### src/rtl/pipe_hazard_ctrl_pkg.sv
// pipe_ctrl_defs: shared encodings for the pipeline sequencing controller.
//   ctrl_state_e  - FSM state encoding (also exported on state_o for debug)
//   BUBBLE_ALU_FN - ALU function code the ID/EX register loads when a bubble
//                   is inserted (stall=1)
package pipe_ctrl_defs;

  typedef enum logic [1:0] {
    ST_RUN     = 2'd0,
    ST_MEMWAIT = 2'd1,
    ST_DRAIN   = 2'd2,
    ST_HALTED  = 2'd3
  } ctrl_state_e;

  localparam logic [4:0] BUBBLE_ALU_FN = 5'h1F;

endpackage

### src/rtl/pipe_hazard_ctrl_if.sv
// pipe_hazard_ctrl_if: bundle between the pipeline datapath and the
// sequencing controller.
//   master - datapath side: drives ID/EX hazard info and mem_busy, consumes
//            the hold/flush/stall/freeze controls
//   slave  - controller side
interface pipe_hazard_ctrl_if;
  logic [2:0] ID_rs_addr;
  logic [2:0] ID_rt_addr;
  logic       ID_uses_rs;
  logic       ID_uses_rt;
  logic       ID_halt;
  logic [2:0] EX_rd_addr;
  logic       EX_reg_write;
  logic       EX_mem_read;
  logic       EX_redirect;
  logic       mem_busy;
  logic       pc_hold;
  logic       IF_ID_hold;
  logic       IF_ID_flush;
  logic       stall;
  logic       pipe_freeze;
  logic       halt_done;
  logic       mem_timeout;
  logic [1:0] state_o;

  modport master (
    output ID_rs_addr, ID_rt_addr, ID_uses_rs, ID_uses_rt, ID_halt,
           EX_rd_addr, EX_reg_write, EX_mem_read, EX_redirect, mem_busy,
    input  pc_hold, IF_ID_hold, IF_ID_flush, stall, pipe_freeze,
           halt_done, mem_timeout, state_o
  );

  modport slave (
    input  ID_rs_addr, ID_rt_addr, ID_uses_rs, ID_uses_rt, ID_halt,
           EX_rd_addr, EX_reg_write, EX_mem_read, EX_redirect, mem_busy,
    output pc_hold, IF_ID_hold, IF_ID_flush, stall, pipe_freeze,
           halt_done, mem_timeout, state_o
  );
endinterface

### src/rtl/pipe_hazard_ctrl_hazard_cmp.sv
// hazard_cmp: combinational load-use detector.
//   rs_addr/rt_addr, uses_rs/uses_rt - source operands of the ID instruction
//   ex_rd_addr, ex_reg_write, ex_mem_read - producer currently in EX
//   load_use - ID needs a value that the EX load has not yet fetched
// A MEM-stage producer is deliberately not checked: forwarding covers it.
module hazard_cmp (
  input  logic [2:0] rs_addr,
  input  logic [2:0] rt_addr,
  input  logic       uses_rs,
  input  logic       uses_rt,
  input  logic [2:0] ex_rd_addr,
  input  logic       ex_reg_write,
  input  logic       ex_mem_read,
  output logic       load_use
);
  logic rs_hit, rt_hit;

  assign rs_hit   = uses_rs && (rs_addr == ex_rd_addr);
  assign rt_hit   = uses_rt && (rt_addr == ex_rd_addr);
  assign load_use = ex_mem_read && ex_reg_write && (rs_hit || rt_hit);
endmodule

### src/rtl/pipe_hazard_ctrl.sv
// pipe_hazard_ctrl: advance/stall/flush/freeze decision for the five-stage
// pipeline, plus HALT drain sequencing.
//   clk - clock
//   rst - synchronous reset, active low
//   hz  - slave side of pipe_hazard_ctrl_if (hazard inputs, pipe controls,
//         sticky halt_done / mem_timeout, debug state_o)
// Priority: HALTED > mem_busy > EX_redirect > load-use > ID_halt.
module pipe_hazard_ctrl
  import pipe_ctrl_defs::*;
#(
  parameter int HALT_DRAIN_CYC = 3,
  parameter int MEM_WAIT_MAX   = 15,
  parameter int CNT_W          = 4
) (
  input  logic              clk,
  input  logic              rst,
  pipe_hazard_ctrl_if.slave hz
);
  localparam logic [CNT_W-1:0] DRAIN_LAST = CNT_W'(HALT_DRAIN_CYC - 1);
  localparam logic [CNT_W-1:0] WAIT_MAX   = CNT_W'(MEM_WAIT_MAX);
  localparam logic [CNT_W-1:0] WAIT_LAST  = CNT_W'(MEM_WAIT_MAX - 1);

  ctrl_state_e      state, eff_state;
  logic             ret_drain;   // MEMWAIT return target: 1=DRAIN, 0=RUN
  logic [CNT_W-1:0] drain_cnt, wait_cnt;
  logic             halt_done_q, timeout_q;
  logic             load_use;
  logic             pc_hold, if_id_hold, if_id_flush, stall, pipe_freeze;

  hazard_cmp u_cmp (
    .rs_addr      (hz.ID_rs_addr),
    .rt_addr      (hz.ID_rt_addr),
    .uses_rs      (hz.ID_uses_rs),
    .uses_rt      (hz.ID_uses_rt),
    .ex_rd_addr   (hz.EX_rd_addr),
    .ex_reg_write (hz.EX_reg_write),
    .ex_mem_read  (hz.EX_mem_read),
    .load_use     (load_use)
  );

  // Once memory releases, MEMWAIT behaves exactly like the state it froze.
  assign eff_state = (state == ST_MEMWAIT) ? (ret_drain ? ST_DRAIN : ST_RUN)
                                           : state;

  always_comb begin
    pc_hold     = 1'b0;
    if_id_hold  = 1'b0;
    if_id_flush = 1'b0;
    stall       = 1'b0;
    pipe_freeze = 1'b0;
    if (!rst) begin
      // everything low while in reset
    end else if (state == ST_HALTED) begin
      pc_hold     = 1'b1;
      if_id_hold  = 1'b1;
      pipe_freeze = 1'b1;
    end else if (hz.mem_busy) begin
      // EX is not advancing, so no bubble and no flush this cycle
      pc_hold     = 1'b1;
      if_id_hold  = 1'b1;
      pipe_freeze = 1'b1;
    end else if (hz.EX_redirect) begin
      // wrong-path ID instruction becomes a bubble; PC takes the target
      if_id_flush = 1'b1;
      stall       = 1'b1;
    end else if (eff_state == ST_DRAIN) begin
      // ID holds only discarded fetches here, so its hazards are ignored
      pc_hold     = 1'b1;
      if_id_flush = 1'b1;
    end else if (load_use) begin
      stall       = 1'b1;
      pc_hold     = 1'b1;
      if_id_hold  = 1'b1;
    end
  end

  always_ff @(posedge clk) begin
    if (!rst) begin
      state       <= ST_RUN;
      ret_drain   <= 1'b0;
      drain_cnt   <= '0;
      wait_cnt    <= '0;
      halt_done_q <= 1'b0;
      timeout_q   <= 1'b0;
    end else if (state != ST_HALTED) begin
      if (hz.mem_busy) begin
        state <= ST_MEMWAIT;
        if (state != ST_MEMWAIT) ret_drain <= (state == ST_DRAIN);
        if (wait_cnt != WAIT_MAX) wait_cnt <= wait_cnt + 1'b1;
        if (wait_cnt == WAIT_LAST) timeout_q <= 1'b1;
      end else begin
        wait_cnt <= '0;
        if (eff_state == ST_DRAIN) begin
          // a stray redirect during drain still flushes but keeps draining
          if (drain_cnt == DRAIN_LAST) begin
            state       <= ST_HALTED;
            halt_done_q <= 1'b1;
          end else begin
            state     <= ST_DRAIN;
            drain_cnt <= drain_cnt + 1'b1;
          end
        end else if (hz.ID_halt && !hz.EX_redirect && !load_use) begin
          state     <= ST_DRAIN;
          drain_cnt <= '0;
        end else begin
          state <= ST_RUN;
        end
      end
    end
  end

  assign hz.pc_hold     = pc_hold;
  assign hz.IF_ID_hold  = if_id_hold;
  assign hz.IF_ID_flush = if_id_flush;
  assign hz.stall       = stall;
  assign hz.pipe_freeze = pipe_freeze;
  assign hz.halt_done   = halt_done_q;
  assign hz.mem_timeout = timeout_q;
  assign hz.state_o     = state;
endmodule

### src/flat_wrapper.sv
// flat-port wrapper written by rule: the top's interface ports become plain ports
module pipe_hazard_ctrl_flat import pipe_ctrl_defs::*;
#(
  parameter int HALT_DRAIN_CYC = 3,
  parameter int MEM_WAIT_MAX   = 15,
  parameter int CNT_W          = 4
)
  (clk, rst, hz_ID_rs_addr, hz_ID_rt_addr, hz_ID_uses_rs, hz_ID_uses_rt, hz_ID_halt, hz_EX_rd_addr, hz_EX_reg_write, hz_EX_mem_read, hz_EX_redirect, hz_mem_busy, hz_pc_hold, hz_IF_ID_hold, hz_IF_ID_flush, hz_stall, hz_pipe_freeze, hz_halt_done, hz_mem_timeout, hz_state_o);
  pipe_hazard_ctrl_if hz_i ();
  input  logic clk;
  input  logic rst;
  input wire logic [$bits(hz_i.ID_rs_addr)-1:0] hz_ID_rs_addr;
  input wire logic [$bits(hz_i.ID_rt_addr)-1:0] hz_ID_rt_addr;
  input wire logic [$bits(hz_i.ID_uses_rs)-1:0] hz_ID_uses_rs;
  input wire logic [$bits(hz_i.ID_uses_rt)-1:0] hz_ID_uses_rt;
  input wire logic [$bits(hz_i.ID_halt)-1:0] hz_ID_halt;
  input wire logic [$bits(hz_i.EX_rd_addr)-1:0] hz_EX_rd_addr;
  input wire logic [$bits(hz_i.EX_reg_write)-1:0] hz_EX_reg_write;
  input wire logic [$bits(hz_i.EX_mem_read)-1:0] hz_EX_mem_read;
  input wire logic [$bits(hz_i.EX_redirect)-1:0] hz_EX_redirect;
  input wire logic [$bits(hz_i.mem_busy)-1:0] hz_mem_busy;
  output wire logic [$bits(hz_i.pc_hold)-1:0] hz_pc_hold;
  output wire logic [$bits(hz_i.IF_ID_hold)-1:0] hz_IF_ID_hold;
  output wire logic [$bits(hz_i.IF_ID_flush)-1:0] hz_IF_ID_flush;
  output wire logic [$bits(hz_i.stall)-1:0] hz_stall;
  output wire logic [$bits(hz_i.pipe_freeze)-1:0] hz_pipe_freeze;
  output wire logic [$bits(hz_i.halt_done)-1:0] hz_halt_done;
  output wire logic [$bits(hz_i.mem_timeout)-1:0] hz_mem_timeout;
  output wire logic [$bits(hz_i.state_o)-1:0] hz_state_o;
  assign hz_i.ID_rs_addr = hz_ID_rs_addr;
  assign hz_i.ID_rt_addr = hz_ID_rt_addr;
  assign hz_i.ID_uses_rs = hz_ID_uses_rs;
  assign hz_i.ID_uses_rt = hz_ID_uses_rt;
  assign hz_i.ID_halt = hz_ID_halt;
  assign hz_i.EX_rd_addr = hz_EX_rd_addr;
  assign hz_i.EX_reg_write = hz_EX_reg_write;
  assign hz_i.EX_mem_read = hz_EX_mem_read;
  assign hz_i.EX_redirect = hz_EX_redirect;
  assign hz_i.mem_busy = hz_mem_busy;
  assign hz_pc_hold = hz_i.pc_hold;
  assign hz_IF_ID_hold = hz_i.IF_ID_hold;
  assign hz_IF_ID_flush = hz_i.IF_ID_flush;
  assign hz_stall = hz_i.stall;
  assign hz_pipe_freeze = hz_i.pipe_freeze;
  assign hz_halt_done = hz_i.halt_done;
  assign hz_mem_timeout = hz_i.mem_timeout;
  assign hz_state_o = hz_i.state_o;
  pipe_hazard_ctrl #(.HALT_DRAIN_CYC(HALT_DRAIN_CYC), .MEM_WAIT_MAX(MEM_WAIT_MAX), .CNT_W(CNT_W)) u_core (.clk(clk), .rst(rst), .hz(hz_i));
endmodule
### config.mk
export PLATFORM = ihp-sg13g2
export DESIGN_NAME = pipe_hazard_ctrl_flat
export DESIGN_NICKNAME = d
export VERILOG_FILES = /design/src/rtl/pipe_hazard_ctrl_pkg.sv /design/src/rtl/pipe_hazard_ctrl_if.sv /design/src/rtl/pipe_hazard_ctrl_hazard_cmp.sv /design/src/rtl/pipe_hazard_ctrl.sv /design/src/flat_wrapper.sv
export SDC_FILE = /design/constraint.sdc
export NUM_CORES = 1
export LEC_CHECK = 0
export ABC_AREA = 0
export BUFFER_PORTS_ARGS = -buffer_cell sg13g2_buf_2
export CORE_AREA = 24 24 87 90
export CTS_BUF_LIST = sg13g2_buf_16
export CTS_CLUSTER_DIAMETER = 60
export DETAILED_ROUTE_END_ITERATION = 6
export DIE_AREA = 0 0 111 114
export GPL_TIMING_DRIVEN = 0
export HOLD_SLACK_MARGIN = 0.03
export PLACE_DENSITY = 0.58
export SYNTH_ARGS = -nofsm -noshare
export SYNTH_HDL_FRONTEND = slang
export SYNTH_SLANG_ARGS = --single-unit
### constraint.sdc
create_clock -name clk -period 1.44 [get_ports clk]
set_input_delay 0.216 -clock clk [delete_from_list [all_inputs] [get_ports clk]]
set_output_delay 0.216 -clock clk [all_outputs]
set_load 0.05 [all_outputs]
==> summary.md, run 1 <==
| Metric | Value |
|---|---|
| Startpoint type of the worst setup path | `register` |
| Floorplan row count | `16` |
| Layout Skew | `0.480 ps` |
| 1st-iter DRT viols | `71` |
| Final Setup Violations | `0` |
| CP Max Fanout | `8` |
| I/O pin count | `27` |
| FMAX | `0.749 GHz` |
| Routed Antenna Nets | `0` |
| RSZ-0062 raised after global routing | `no` |
| P_leak | `123 nW` |
| Final core utilization | `0.525` |
| Max-cap violations | `0` |
| Post-Place Cells | `145` |
| Sequential area share after synthesis | `0.428` |
| Number of CTS-inserted buffers | `3` |
| Sequential power share | `0.498` |
| Fin nets | `169` |
| Die X | `111 um` |
| Yosys top cell by area | `dfrbpq_1` |
| Psw | `167 uW` |
| Antenna violations before repair | `0` |
| Status | `finished, final reports clean` |
| Routed Metal2 length | `2010 um` |
| Worst slew pin tran | `204 ps` |
| Initial Utilization | `0.391` |
| Clock Tree Buf Depth | `2` |
| Remaining routing DRC violations | `0` |
| CP Capture Type | `primary output` |
| Hold Path Stages | `2` |
| Routability Congestion | `0.488` |
| Final count of hold timing violations | `0` |
| Combinational share of power | `0.098` |
| Final Max Slew Viols | `0` |
| Final min period | `1340 ps` |
| Synth unique cells | `25` |
| Max-fanout violation count | `0` |
| Area growth, synth to finish | `34.3%` |
| Die height | `114 um` |
| WP data arrival | `1120 ps` |
| Setup TNS | `0 ps` |
| H-Tree Depth | `1` |
| CP required | `1220 ps` |
| Fill cell count | `228` |
| Post-route clock period utilization | `0.927` |
| Largest net degree at the start of global routing | `9` |
| Tap cells | `0` |
| Antenna cells | `0` |
| CTS tree | `done` |
| Root Driver | `buf_16` |
| Clk sinks | `13` |
| Ys Warns | `1` |
| Hold Path Class | `reg2reg` |
| Seq cells post-synth | `13` |
| Vias | `808` |
| Worst vdd ir | `3230 uV` |
| Hold slack | `294 ps` |
| Sw frac | `0.166` |
| Power Internal | `841 uW` |
| Syn Inst Count | `104` |
| PortBufs | `26` |
| Finished Layout Cells | `150` |
| Post-Syn Area | `1490 um^2` |
| Core footprint | `3800 um^2` |
| Clock power frac | `0.405` |
| DPL Wire Length | `2720 um` |
| DR pass1 iterations | `4` |
| WL final | `3260 um` |
| R2r worst-path depth | `7` |
| Metal4 WL post-DR | `61 um` |
| Routed wl Metal3 | `1190 um` |
| Die area | `12700 um^2` |
| Total gr overflow | `0` |
| Top cells by area, synth | `dfrbpq_1, a21oi_1, xnor2_1` |
| Power Dens Cells | `505 nW/um^2` |
| Vias in the first global route | `798` |
| Worst slew margin | `0.919` |
| Clock-pin slew on the worst setup and hold paths | `20 ps` |
| Synth top area share | `0.428` |
| Critical path class | `reg2out` |
| Syn avg cell area | `14.3 um^2` |
| Via-to-Cell Ratio | `5.39` |
| DR WL/cell | `21.7 um` |
| First-pass GRT wire length | `5230 um` |
| Total power | `1.01 mW` |
| Layout cell share with drive strength beyond 1 | `0.253` |
| Total Routing Usage GR | `0.0377` |
| Worst-skew pair later-pin latency | `120 ps` |
-- synthesized netlist by cell type (all sizes together) --
cell type,count
o21ai,8
or3,1
a21o,1
and2,3
nand2b,3
nor2,7
and3,1
buf,1
nor4,2
a221oi,1
or2,3
nand3,5
dfrbpq,13
nand3b,2
nand4,3
nor3,8
xnor2,6
tiehi,1
inv,8
a21oi,16
nand2,11
-- layout by cell type, fill, tap and decap left out, types with 5 or more instances in the layout --
cell type  instances
inv_1              9
o21ai_1            8
dfrbpq_1          13
buf_2             28
nand3_1            5
nor3_1             7
nor2_1             7
nand2_1           10
tiehi             13
a21oi_1           15
xnor2_1            6
-- metal layers --
layer | up-vias | GRT usage | share of wire
Metal2 | 343 | 0.110 | 0.62
Metal4 | 0 | 0 | 0.019
Metal1 | 453 | - | -
Metal3 | 12 | 0.0497 | 0.36
Metal5 | - | 0 | 0
-- through the flow --
stage          setup slack (ps)  cell area [um^2]
5_1_grt                    37.0              2000
3_5_place_dp                134              1840
2_1_floorplan              18.7              1580
4_1_cts                    12.3              1990
6_report                    105              2000
3_3_place_gp                184              1820
-- worst max-delay path: stages, from the launching register on --
cell      delay (ps)
dfrbpq_1         190
buf_2            120
nand2b_1         120
nand4_1          150
a21oi_2          110
a21oi_1           80
nor2_1            60
buf_2            160
-- sequential cells by signal (all words and copies together) (netlist names) --
| signal | cells |
|---|---|
| u_core.drain_cnt | 4 |
| u_core.hz.halt_done | 1 |
| u_core.hz.mem_timeout | 1 |
| u_core.hz.state_o | 2 |
| u_core.ret_drain | 1 |
| u_core.wait_cnt | 4 |
-- power groups by stage --
stage | Sequential [mW] | Combinational (mW) | Clock [mW]
floorplan | 0.511 | 0.0515 | 0
global placement | 0.508 | 0.0907 | 0
global route | 0.502 | 0.109 | 0.432
finish | 0.502 | 0.0984 | 0.408
CTS | 0.502 | 0.0978 | 0.417
detailed placement | 0.506 | 0.0966 | 0
-- timing repair --
item | CTS | global route
hold buffers | 0 | 0
setup buffers | 0 | 1
gates resized for setup | 2 | 1
setup endpoints to repair | 2 | 2
-- cell type report --
type	count	area, um^2	share of cell area
buffer	1	9.07	0.00454
clock buffer	3	136	0.0681
tie	13	94.3	0.0472
multi-input combinational	81	798	0.400
timing repair buffer	30	274	0.137
inverter	8	43.5	0.0218
clock inverter	1	5.44	0.00272
sequential	13	637	0.319
-- final timing paths --
kind                         from             endpoint  slack [ps]
min           u_core.hz.halt_done  u_core.hz.halt_done         290
max          u_core.hz.state_o[0]        hz_IF_ID_hold         100
min reg2reg   u_core.hz.halt_done  u_core.hz.halt_done         290
max reg2reg  u_core.hz.state_o[0]  u_core.drain_cnt[1]         280
-- cells by family (layout without fill, tap and decap cells) --
group                  Yosys count  in the layout  synth area share
AO/OA/AOI/OAI                   26             26             0.168
flip-flops                      13             13             0.428
other                            1             13           0.00488
XOR/XNOR                         6              6            0.0585
buffers and inverters            9             43            0.0354
AND/OR/NAND/NOR                 49             49             0.305
Power figures use the tool's default switching activity.
==> inputs of run 2 (changes only) <==
--- a/config.mk
+++ b/config.mk
@@ -8,7 +8,6 @@
 export ABC_AREA = 0
 export BUFFER_PORTS_ARGS = -buffer_cell sg13g2_buf_2
 export CORE_AREA = 24 24 87 90
-export CTS_BUF_LIST = sg13g2_buf_16
 export CTS_CLUSTER_DIAMETER = 60
 export DETAILED_ROUTE_END_ITERATION = 6
 export DIE_AREA = 0 0 111 114
==> summary.md, run 2 (synthesized netlist as in run 1, its figures left out) <==
| Metric | Value |
|---|---|
| Post-Place Cells | `145 (unchanged)` |
| PortBufs | `26 (unchanged)` |
| R2R Path End | `u_core.drain_cnt[1]` |
| Finished Layout Cells | `153 (+2.0%)` |
| Routed Antenna Nets | `0 (unchanged)` |
| First-pass GRT wire length | `5300 um (+1.4%)` |
| Area growth, synth to finish | `31.3%` |
| 1st-iter DRT viols | `67 (-5.6%)` |
| Hold Startpoint | `hz_mem_busy` |
| Hold Path Stages | `3 (+1)` |
| Total gr overflow | `0 (unchanged)` |
| CTS Hold Bufs | `0 (unchanged)` |
| Fill cell count | `238 (+4.4%)` |
| CP Capture Type | `primary output` |
| Root Driver | `buf_2` |
| R2r worst-path depth | `8 (+1)` |
| Die X | `111 um (unchanged)` |
| Setup TNS | `0 ps (unchanged)` |
| Final Max Slew Viols | `0 (unchanged)` |
| DPL Wire Length | `2720 um (unchanged)` |
| DR pass1 iterations | `4 (unchanged)` |
| Worst-skew pair later-pin latency | `170 ps (+50 ps)` |
| Routed wl Metal3 | `1190 um (about the same)` |
| Worst slew pin tran | `200 ps (-3.28 ps)` |
| Max-cap violations | `0 (unchanged)` |
| Max-fanout violation count | `0 (unchanged)` |
| Antenna cells | `0 (unchanged)` |
| Die height | `114 um (unchanged)` |
| Final min period | `1340 ps (+0.714 ps)` |
| Sequential Area | `640 um^2 (+0.57%)` |
| H-Tree Depth | `1 (unchanged)` |
| Final count of hold timing violations | `0 (unchanged)` |
| FMAX | `0.749 GHz (about the same)` |
| Remaining routing DRC violations | `0 (unchanged)` |
| Status | `finished, final reports clean` |
| Clock-pin slew on the worst setup and hold paths | `80 ps (+60 ps)` |
| CP Max Fanout | `8 (unchanged)` |
| Sink of the worst hold path | `u_core.ret_drain` |
| R2R Setup Slk | `240 ps (-40 ps)` |
| Initial Utilization | `0.391 (unchanged)` |
| Antenna violations before repair | `0 (unchanged)` |
| Worst vdd ir | `3250 uV (+0.49%)` |
| I/O pin count | `27 (unchanged)` |
| Layout cell share with drive strength beyond 1 | `0.268 (+0.0146)` |
| CTS tree | `done` |
| DR WL/cell | `21.8 um (+0.20%)` |
| Routed Metal2 length | `2050 um (+2.1%)` |
| CP required | `1220 ps (about the same)` |
| WP data arrival | `1120 ps (about the same)` |
| Routability Congestion | `0.488 (unchanged)` |
| Layout Skew | `1.96 ps (+1.48 ps)` |
| Number of CTS-inserted buffers | `3 (unchanged)` |
| Multi-input gate area | `804 um^2 (+0.68%)` |
| Total Routing Usage GR | `0.0386 (+0.000904)` |
| Clock Tree Buf Depth | `2 (unchanged)` |
| Power Dens Cells | `369 nW/um^2 (-27%)` |
| Fin nets | `172 (+1.8%)` |
| Worst slew margin | `0.920 (+0.00131)` |
| Largest net degree at the start of global routing | `9 (unchanged)` |
| Most common cell after layout, fill and taps aside | `buf_2` |
| P_leak | `123 nW (+0.18%)` |
| Final Setup Violations | `0 (unchanged)` |
| Clk sinks | `13 (unchanged)` |
| Vias | `808 (unchanged)` |
| Die area | `12700 um^2 (unchanged)` |
| Metal4 WL post-DR | `91 um (+49%)` |
| Core footprint | `3800 um^2 (unchanged)` |
| WL final | `3330 um (+2.2%)` |
| Tap cells | `0 (unchanged)` |
| R2R Path Start | `u_core.hz.state_o[0]` |
| Critical path class | `reg2out` |
| Startpoint type of the worst setup path | `register` |
| Post-route clock period utilization | `0.928 (about the same)` |
| Vias in the first global route | `803 (+0.63%)` |
| Floorplan row count | `16 (unchanged)` |
| Via-to-Cell Ratio | `5.28 (-2.0%)` |
| Most frequent cells in the layout | `buf_2, a21oi_1, tiehi` |
| Hold Path Class | `in2reg` |
run 2: layer usage:
metal / part of all wire / global-route usage
Metal2: 0.62 / 0.112
Metal3: 0.36 / 0.0509
Metal4: 0.027 / 0
Metal5: 0 / 0
run 2: area by class of cell:
type                       count  area share
buffer                         1     0.00464
clock buffer                   3      0.0139
clock inverter                 1     0.00279
inverter                       8      0.0223
multi-input combinational     81       0.411
sequential                    13       0.328
tie                           13      0.0483
timing repair buffer          33       0.169
run 2: critical path: stages, from the launching register on:
cell and delay [ps]:
dfrbpq_2 210, buf_4 110, nand2b_2 110, nand4_1 110, a21oi_2 110, nor2_1 60, nor3_2 120, buf_8 120
run 2: timing repair:
item                       in CTS  in global routing
gates resized for setup         3                  8
pin swaps                       0                  2
setup endpoints to repair       2                  2
setup buffers                   1                  3
run 2: stage by stage:
step                      hold WS (ps)  worst slack, ps  instance area [um^2]   util  power, mW
after detailed placement           298              134                  1840  0.484      0.602
after CTS                          242             20.4                  1890  0.497      0.720
after floorplan                    276             18.7                  1580      -      0.562
after global placement             294              184                  1820  0.478      0.599
final                              251              104                  1950  0.514      0.721
after global routing               228            -6.24                  1950  0.514      0.755
run 2: how the worst max path moves through the flow:
| stage | start | end | slack (ps) | depth (start not counted) |
|---|---|---|---|---|
| finish | u_core.hz.state_o[0] | hz_stall | 100 | 7 |
| global route | u_core.hz.state_o[0] | hz_stall | -6 | 7 |
| CTS | u_core.hz.state_o[0] | hz_IF_ID_hold | 20 | 7 |
| detailed placement | u_core.hz.state_o[0] | hz_stall | 130 | 7 |
| global placement | hz_EX_rd_addr[0] | hz_IF_ID_hold | 180 | 7 |
| floorplan | u_core.hz.state_o[0] | hz_IF_ID_hold | 20 | 5 |
run 2: where the power goes:
part / switching [mW] / internal [mW]
clock network: 0.0763 / 0.0441
registers: 0.00428 / 0.491
logic: 0.0612 / 0.0436
